===== config.mk =====
export PLATFORM = asap7
export DESIGN_NAME = dbus_arbiter
export DESIGN_NICKNAME = d
export VERILOG_FILES = /design/src/rtl/dbus_arbiter.sv
export SDC_FILE = /design/constraint.sdc
export NUM_CORES = 1
export LEC_CHECK = 0
export ABC_AREA = 1
export ABC_CLOCK_PERIOD_IN_PS = 310
export BUFFER_PORTS_ARGS = -buffer_cell BUFx2_ASAP7_75t_R
export CAP_MARGIN = 25
export CORE_AREA = 1 1 27.4 27.6
export CORNER = TC
export DETAILED_ROUTE_END_ITERATION = 12
export DIE_AREA = 0 0 28.4 28.6
export PLACE_DENSITY = 0.67
export SLEW_MARGIN = 20
export SYNTH_ARGS = -nofsm -noshare
export SYNTH_HDL_FRONTEND = slang
export SYNTH_SLANG_ARGS = --single-unit

===== constraint.sdc =====
# times in ps, capacitances in fF
create_clock -name clk -period 310 [get_ports clk]
set_clock_uncertainty 15 [all_clocks]
set_input_delay 77.5 -clock clk [delete_from_list [all_inputs] [get_ports clk]]
set_output_delay 77.5 -clock clk [all_outputs]
set_load 3 [all_outputs]

===== src/rtl/dbus_arbiter.sv =====
// Round-robin arbiter sharing one data-bus port among N_REQ requesters.
// The granted request is latched and held downstream until data_ok; responses go to the owner only.

package dbus_pkg;

  typedef enum logic [2:0] {
    MSIZE1,
    MSIZE2,
    MSIZE4,
    MSIZE8
  } msize_t;

  typedef struct packed {
    logic        valid;
    logic [63:0] addr;
    msize_t      size;
    logic [7:0]  strobe;
    logic [63:0] data;
  } dbus_req_t;

  typedef struct packed {
    logic        addr_ok;
    logic        data_ok;
    logic [63:0] data;
  } dbus_resp_t;

endpackage

module dbus_arbiter
  import dbus_pkg::*;
#(
  parameter  int unsigned N_REQ = 3,
  localparam int unsigned IW    = (N_REQ > 1) ? $clog2(N_REQ) : 1
) (
  input  logic          clk,
  input  logic          reset,
  input  dbus_req_t     ureq  [N_REQ],
  output dbus_resp_t    uresp [N_REQ],
  output dbus_req_t     dreq,
  input  dbus_resp_t    dresp,
  output logic          busy,
  output logic [IW-1:0] owner
);

  typedef enum logic [1:0] {
    IDLE,
    GRANT,
    WAIT
  } state_t;

  state_t        state;
  logic [IW-1:0] rr_ptr;
  dbus_req_t     req_q;

  logic          pick_found;
  logic [IW-1:0] pick_idx;
  logic [IW:0]   scan_sum;
  logic [IW-1:0] scan_idx;
  logic [IW-1:0] owner_next;

  // Scan rr_ptr, rr_ptr+1, ... with an explicit wrap so N_REQ need not be a power of two.
  always_comb begin
    pick_found = 1'b0;
    pick_idx   = '0;
    scan_sum   = '0;
    scan_idx   = '0;
    for (int unsigned k = 0; k < N_REQ; k++) begin
      scan_sum = {1'b0, rr_ptr} + (IW + 1)'(k);
      if (scan_sum >= (IW + 1)'(N_REQ)) begin
        scan_sum = scan_sum - (IW + 1)'(N_REQ);
      end
      scan_idx = scan_sum[IW-1:0];
      if (!pick_found && ureq[scan_idx].valid) begin
        pick_found = 1'b1;
        pick_idx   = scan_idx;
      end
    end
  end

  always_comb begin
    owner_next = owner + IW'(1);
    if (owner == IW'(N_REQ - 1)) begin
      owner_next = '0;
    end
  end

  always_ff @(posedge clk) begin
    if (reset) begin
      state  <= IDLE;
      rr_ptr <= '0;
      req_q  <= '0;
      busy   <= 1'b0;
      owner  <= '0;
    end else begin
      case (state)
        IDLE: begin
          if (pick_found) begin
            req_q <= ureq[pick_idx];
            owner <= pick_idx;
            busy  <= 1'b1;
            state <= GRANT;
          end
        end
        GRANT, WAIT: begin
          if (dresp.data_ok) begin
            req_q.valid <= 1'b0;
            busy        <= 1'b0;
            rr_ptr      <= owner_next;
            state       <= IDLE;
          end else begin
            state <= WAIT;
          end
        end
        default: state <= IDLE;
      endcase
    end
  end

  assign dreq = req_q;

  always_comb begin
    for (int unsigned j = 0; j < N_REQ; j++) begin
      uresp[j] = '0;
      if (state != IDLE && owner == IW'(j)) begin
        uresp[j] = dresp;
      end
    end
  end

  a_busy_state : assert property (@(posedge clk) disable iff (reset) busy == (state != IDLE));
  a_valid_busy : assert property (@(posedge clk) disable iff (reset) dreq.valid == busy);

endmodule


==> results of run 1 <==
==> timing repair <==
action,in CTS,in global routing
endpoints found under the hold margin,1,3
hold buffers,1,4
cloned,16,1
gates resized for setup,375,65
setup buffers,11,0
endpoints found under the setup margin,338,338
pin swaps,19,4
==> worst reg2reg max path: cells and delay by family (launching register included) <==
| kind | cells | stage delay [ps] |
|---|---|---|
| compound gates | 4 | 73 |
| simple gates | 4 | 58 |
| buf+inv | 4 | 128 |
| flops | 1 | 64 |
==> flip-flops by register name (all words and copies together) (netlist names) <==
register and cells:
owner 2, state 2, dreq 140, rr_ptr 2, busy 1
==> cells by family after synthesis <==
kind of cell,after synthesis
AOI/OAI and AO/OA,430
xor gates and xnor gates,1
buffers and inverters,784
and+or+nand+nor,795
DFF,147
==> layout make-up <==
class | instances | area share
tap | 246 | 0.0224
clock inverter | 12 | 0.00837
clock buffer | 20 | 0.0197
timing repair inverter | 1 | 0.000182
timing repair buffer | 1013 | 0.297
sequential | 147 | 0.134
multi-input combinational | 1226 | 0.430
inverter | 639 | 0.0881
==> power by group through the flow <==
| stage | logic, uW | clock network (uW) | registers (uW) |
|---|---|---|---|
| 2_1_floorplan | 889 | 0 | 739 |
| 3_3_place_gp | 1280 | 0 | 741 |
| 3_5_place_dp | 1280 | 0 | 742 |
| 4_1_cts | 1420 | 801 | 724 |
| 5_1_grt | 1490 | 820 | 726 |
| 6_report | 1430 | 792 | 723 |
==> through the flow <==
step	hold WS (ps)	worst slack (ps)
after global routing	0.0262	-103
after detailed placement	59.3	-46.2
after CTS	1.23	-85.7
after global placement	58.6	-43.7
final	4.81	-93.8
after floorplan	55.8	-3.56
==> worst paths after layout <==
path | cells past startpoint | slack, ps | to
min reg2reg | 2 | 61 | busy$_SDFFE_PP0P_
max reg2reg | 12 | -40 | dreq[127]$_SDFFE_PP0P_
max | 6 | -94 | uresp[43]
min | 5 | 5 | dreq[65]$_SDFFE_PP0P_
==> synth_stat cells (all sizes together) <==
master	instances
XOR2	1
OAI21	281
INV	639
AND4	1
NOR3	140
BUF	145
OR3	2
NAND3	3
OA211	1
AND3	5
NOR2	144
DFFHQN	147
AND2	70
AND5	2
OA21	1
AO21	4
OAI22	1
NAND2	428
AOI21	142
==> routing by layer <==
| metal | global-route usage | part of all wire | up-vias |
|---|---|---|---|
| M5 | 0.0592 | 0.080 | 6 |
| M4 | 0.0798 | 0.18 | 565 |
| M6 | 0 | 0 | 0 |
| M2 | 0.268 | 0.34 | 10500 |
| M3 | 0.210 | 0.40 | 1745 |
| M7 | 0 | 0 | - |
| M1 | - | - | 8052 |
==> results.json, run 1 <==
{
  "fmax_mhz": 2480,
  "cp_top_family": "buffers and inverters",
  "cts-buffers-inserted": 17,
  "clock_latency_ps": 94,
  "path_clk_slew_ps": 16,
  "route.m4.wl_um": 1540,
  "yosys_warnings": 1,
  "avgSynthCellArea_um2": 0.0986,
  "row_count": 98,
  "clock-sinks": 147,
  "syn_nets": 2645,
  "fillers": 3535,
  "nets": 3533,
  "synth_xor_area_frac": 0.000754,
  "setup_violations": 338,
  "grt.total_usage": 0.124,
  "die_y_um": 28.6,
  "cp_max_fo": 28,
  "tns_ps": -19531,
  "combPwrFrac": 0.486,
  "leakagePower_uw": 0.327,
  "portBuffers": 828,
  "slew-limit-headroom": 0.564,
  "clkPwrFrac": 0.269,
  "power-per-cell-area_nw_per_um2": 9190,
  "seq_power_share": 0.246,
  "drc": 0,
  "wl_m3_um": 3460,
  "vias": 20800,
  "max-cap-violations": 0,
  "register_area_um2": 42.9,
  "worstSetupStartpoint": "owner[1]$_SDFFE_PP0P_",
  "ant_nets": 0,
  "endpoint_kind": "output pin",
  "yosys-top-cells-area": "DFFHQNx1 20%, NAND2x1 18%, OAI21x1 15%",
  "wl_um": 8560,
  "worstPathArrival_ps": 311,
  "path_common_cell": "BUFx3",
  "clock_path_buffers": 2,
  "hp-class": "input port to flip-flop",
  "synth_top_cell_by_area": "DFFHQNx1",
  "slowest_delay_ps": 58,
  "power_uw": 2950,
  "die_width_um": 28.4,
  "slowest_stage": "DFFHQNx1",
  "layout_common_cells": "671 x BUFx2, 629 x INVx1, 426 x NAND2x1",
  "vias_per_cell": 6.30,
  "seq_area_frac_synth": 0.202,
  "place_inst": 3239,
  "placed_area_um2": 289,
  "wire_per_inst_um": 2.59,
  "postSynthCellCount": 2157,
  "hp-start": "ureq[65]",
  "rsz0062_at_grt": "true",
  "fin_crit_sh": 1.30,
  "cts_max_level": 4,
  "utilization": 0.460,
  "crit_buf_inv": 4,
  "drive_above_1_share": 0.400,
  "hpwl_um": 6920,
  "synth_comb_area_leader": "simple AND/OR/NAND/NOR gates",
  "hold_viol": 0,
  "cts_tree": "done",
  "p_sw_frac": 0.404,
  "ioPinCount": 829,
  "drt_iter0_drc": 165,
  "slew_viol_final": 0,
  "synth_top_area_frac": 0.202,
  "failed_checks": "negative setup slack",
  "netSwitchingPower_uw": 1190,
  "vdd_drop_max_mv": 4.98,
  "mostFrequentLayoutCell": "BUFx2",
  "reg2reg_from": "rr_ptr[0]$_SDFFE_PP0P_",
  "ys_ff_latch": 147,
  "finalNonFillerCells": 3304,
  "gp_congestion": 0.675,
  "multi_input_area_um2": 138,
  "synth_compound_area_frac": 0.235,
  "p_int_uw": 1750,
  "synth.cell_area_um2": 213,
  "worstSetupPathType": "flip-flop to output pin",
  "grt_pass1_wl_um": 12100,
  "synth_fa_ha_area_frac": 0,
  "areaGrowthSynthToFinish_pct": 50.7,
  "die_area_um2": 812,
  "fin_crit_ps": 404,
  "cp_cell_sequence": "INVx2 -> BUFx3 -> AND3x4 -> BUFx12f -> AND2x2 -> BUFx3",
  "critPathLaunchType": "flip-flop",
  "wl_m2_um": 2880,
  "grt_max_degree": 69,
  "status": "finished with violations",
  "worstPathRequired_ps": 218,
  "synth-simple-area-share": 0.377,
  "postLayoutCellArea_um2": 321,
  "start_util": 0.305,
  "drtPass1Iterations": 4,
  "diodes": 0,
  "tightest_slew_ps": 140,
  "post-route-worst-setup-slack_ps": -93.8,
  "design.core.area_um2": 697,
  "synth.distinct_cells": 26,
  "grt_overflow": 0,
  "clock-root-buffer": "BUFx8",
  "grt_pass1_vias": 19500
}
(Power assumes the default switching activity.)
==> run 2: changes to the inputs <==
==> config.mk (replaced) <==
export PLATFORM = asap7
export DESIGN_NAME = dbus_arbiter
export DESIGN_NICKNAME = d
export VERILOG_FILES = /design/src/rtl/dbus_arbiter.sv
export SDC_FILE = /design/constraint.sdc
export NUM_CORES = 1
export LEC_CHECK = 0
export ABC_AREA = 0
export ABC_CLOCK_PERIOD_IN_PS = 310
export BUFFER_PORTS_ARGS = -buffer_cell BUFx2_ASAP7_75t_R
export CAP_MARGIN = 25
export CORE_AREA = 1 1 27.7 27.9
export CORNER = TC
export DETAILED_ROUTE_END_ITERATION = 12
export DIE_AREA = 0 0 28.7 28.9
export PLACE_DENSITY = 0.55
export SLEW_MARGIN = 20
export SYNTH_ARGS = -nofsm -noshare
export SYNTH_HDL_FRONTEND = slang
export SYNTH_SLANG_ARGS = --single-unit
==> run 2 against run 1 <==
Net effect: design area shrank 28%; first-iteration DRC count grew 110%; the flow still finishes with violations (negative setup slack); sequential power shrank 4.7%; critical endpoint is now uresp[84]; sequential share of layout area grew 5.3 points.
==> results.json, run 2 <==
{
  "status": "finished with violations",
  "failed_checks": "negative setup slack",
  "nets": 2662,
  "setup_violations": 283,
  "largest_reg_flops": 140,
  "grt_max_degree": 75,
  "postSynthCellCount": 1369,
  "synth.distinct_cells": 22,
  "synth_top_cell_by_area": "DFFHQNx1",
  "cts_max_level": 4,
  "fin_crit_sh": 1.23,
  "async_flop_share": 0,
  "ys_ff_latch": 147,
  "worstSetupPathType": "flip-flop to output pin",
  "power-per-cell-area_nw_per_um2": 10300,
  "seq_area_frac_synth": 0.291,
  "vdd_drop_max_mv": 4.96,
  "worstPathRequired_ps": 218,
  "grt_overflow": 0,
  "path_depth": 5,
  "post-route-worst-setup-slack_ps": -70.2,
  "hpwl_um": 5590,
  "ioPinCount": 829,
  "synth_top_area_frac": 0.291,
  "layout_common_cells": "747 x BUFx2, 337 x AND2x2, 225 x AO21x1",
  "hold_ws_ps": 14.3,
  "slew-limit-headroom": 0.640,
  "max-cap-violations": 0,
  "grt_pass1_vias": 15700,
  "yosys_warnings": 1,
  "vias_per_cell": 6.88,
  "portBuffers": 828,
  "die_y_um": 28.9,
  "cts_tree": "done",
  "fin_crit_ps": 380,
  "clock-sinks": 147,
  "worstPathArrival_ps": 288,
  "crit_path_end": "uresp[84]",
  "mostFrequentLayoutCell": "BUFx2",
  "cts-buffers-inserted": 17,
  "yosysMostFrequentCell": "AND2x2",
  "avgSynthCellArea_um2": 0.108,
  "route.m4.wl_um": 885,
  "cp_top_family": "simple AND/OR/NAND/NOR gates",
  "clock-root-buffer": "BUFx8",
  "wire_per_inst_um": 2.83,
  "r2r.worst_path.cells": 8,
  "clock_latency_ps": 82,
  "wl_um": 6900,
  "row_count": 99,
  "vias": 16800,
  "grt_pass1_wl_um": 9470,
  "wl_m2_um": 2280,
  "drive_above_1_share": 0.628,
  "drtPass1Iterations": 4,
  "rsz0062_at_grt": "true",
  "yosys-top-cells-area": "DFFHQNx1 29%, AND2x2 20%, AO21x1 13%",
  "syn_nets": 1857,
  "slowest_delay_ps": 61,
  "slowest_stage": "DFFHQNx1",
  "synth_ff_type": "DFFHQNx1",
  "start_util": 0.207,
  "hp-class": "input port to flip-flop",
  "design.core.area_um2": 712,
  "die_area_um2": 829,
  "synth.cell_area_um2": 147,
  "crit_buf_inv": 2,
  "wl_m3_um": 3000,
  "diodes": 0,
  "drc": 0,
  "cp_max_fo": 33,
  "grt.total_usage": 0.0938,
  "cp_cell_sequence": "NAND2x2 -> AND3x4 -> BUFx12f -> AND2x2 -> BUFx3",
  "ys_top_cells_by_count": "340 x AND2x2, 225 x AO21x1, 149 x INVx1, 147 x DFFHQNx1, 144 x AND3x1",
  "leakagePower_uw": 0.242,
  "clock_path_buffers": 2,
  "worstSetupStartpoint": "state[1]$_SDFFE_PP0P_",
  "die_width_um": 28.7,
  "drt_iter0_drc": 342,
  "reg2reg_from": "rr_ptr[0]$_SDFFE_PP0P_",
  "worst_r2r_endpoint": "dreq[110]$_SDFFE_PP0P_",
  "postCtsHoldBufs": 0,
  "fmax_mhz": 2630,
  "gp_congestion": 0.609,
  "tns_ps": -15182,
  "endpoint_kind": "output pin",
  "path_clk_slew_ps": 16,
  "slew_viol_final": 0,
  "areaGrowthSynthToFinish_pct": 55.5,
  "r2r_setup_slack_ps": -50,
  "hold_viol": 0,
  "ant_nets": 0,
  "critPathLaunchType": "flip-flop",
  "tightest_slew_ps": 115
}
-- run 2: cells by family (layout without fill, tap and decap cells) --
family,after synthesis,after routing,share of synthesized area
AOI/OAI and AO/OA,433,433,0.293
xor gates and xnor gates,1,1,0.00109
buffers and inverters,293,1111,0.121
DFF,147,147,0.291
and+or+nand+nor,495,495,0.294
-- run 2: worst min-delay path: cells and delay by family --
family,cells,cell delay (ps)
AO/OA/AOI/OAI,2,38
buffers and inverters,1,15
-- run 2: area by class of cell --
class | instances | area [um^2]
well taps | 248 | 7.23
flip-flops and latches | 147 | 42.9
fillers | 3494 | 482
multi-input cells | 929 | 87.3
inverters | 149 | 6.56
clock buffers | 19 | 5.95
repair buffers | 930 | 77.0
clock inverters | 13 | 2.38
-- run 2: how the worst min path moves through the flow --
stage	start	cells after the start	to	slack, ps
global placement	busy$_SDFFE_PP0P_	2	busy$_SDFFE_PP0P_	61
detailed placement	busy$_SDFFE_PP0P_	2	busy$_SDFFE_PP0P_	62
finish	ureq[193]	3	dreq[53]$_SDFFE_PP0P_	14
floorplan	busy$_SDFFE_PP0P_	2	busy$_SDFFE_PP0P_	59
CTS	ureq[193]	3	dreq[53]$_SDFFE_PP0P_	6
global route	ureq[155]	3	dreq[15]$_SDFFE_PP0P_	8
-- run 2: layer usage --
metal  share of wire  up-vias  global-route usage
M7                 0        -                   0
M6                 0        0                   0
M5              0.11        0              0.0587
M4              0.13      581              0.0466
M3              0.44     1501               0.175
M2              0.33     8374               0.185
M1                 -     6300                   -
-- run 2: through the flow --
step,worst slack (ps),instance area (um^2),power [uW],utilization,cells
detailed placement,-27.8,215,1580,0.302,2386
global route,-84.1,229,2430,0.322,2435
global placement,-29.1,215,1580,0.302,2386
finish,-70.2,229,2360,0.322,2435
CTS,-71.9,225,2350,0.317,2425
floorplan,-1.30,147,1250,-,1369
-- run 2: power by group --
part           switching [uW]  leakage [uW]  total [uW]  internal [uW]
Clock                     318        0.0115         761            443
Sequential               19.6        0.0331         689            670
Combinational             450         0.197         912            462
Total                     788         0.242        2360           1570
-- run 2: timing repair --
item | 4_1_cts | 5_1_grt
pin swaps | 2 | 6
setup buffers | 4 | 6
endpoints found under the setup margin | 198 | 277
hold endpoints to repair | 0 | 0
gates resized for setup | 73 | 64
cloned | 3 | 4
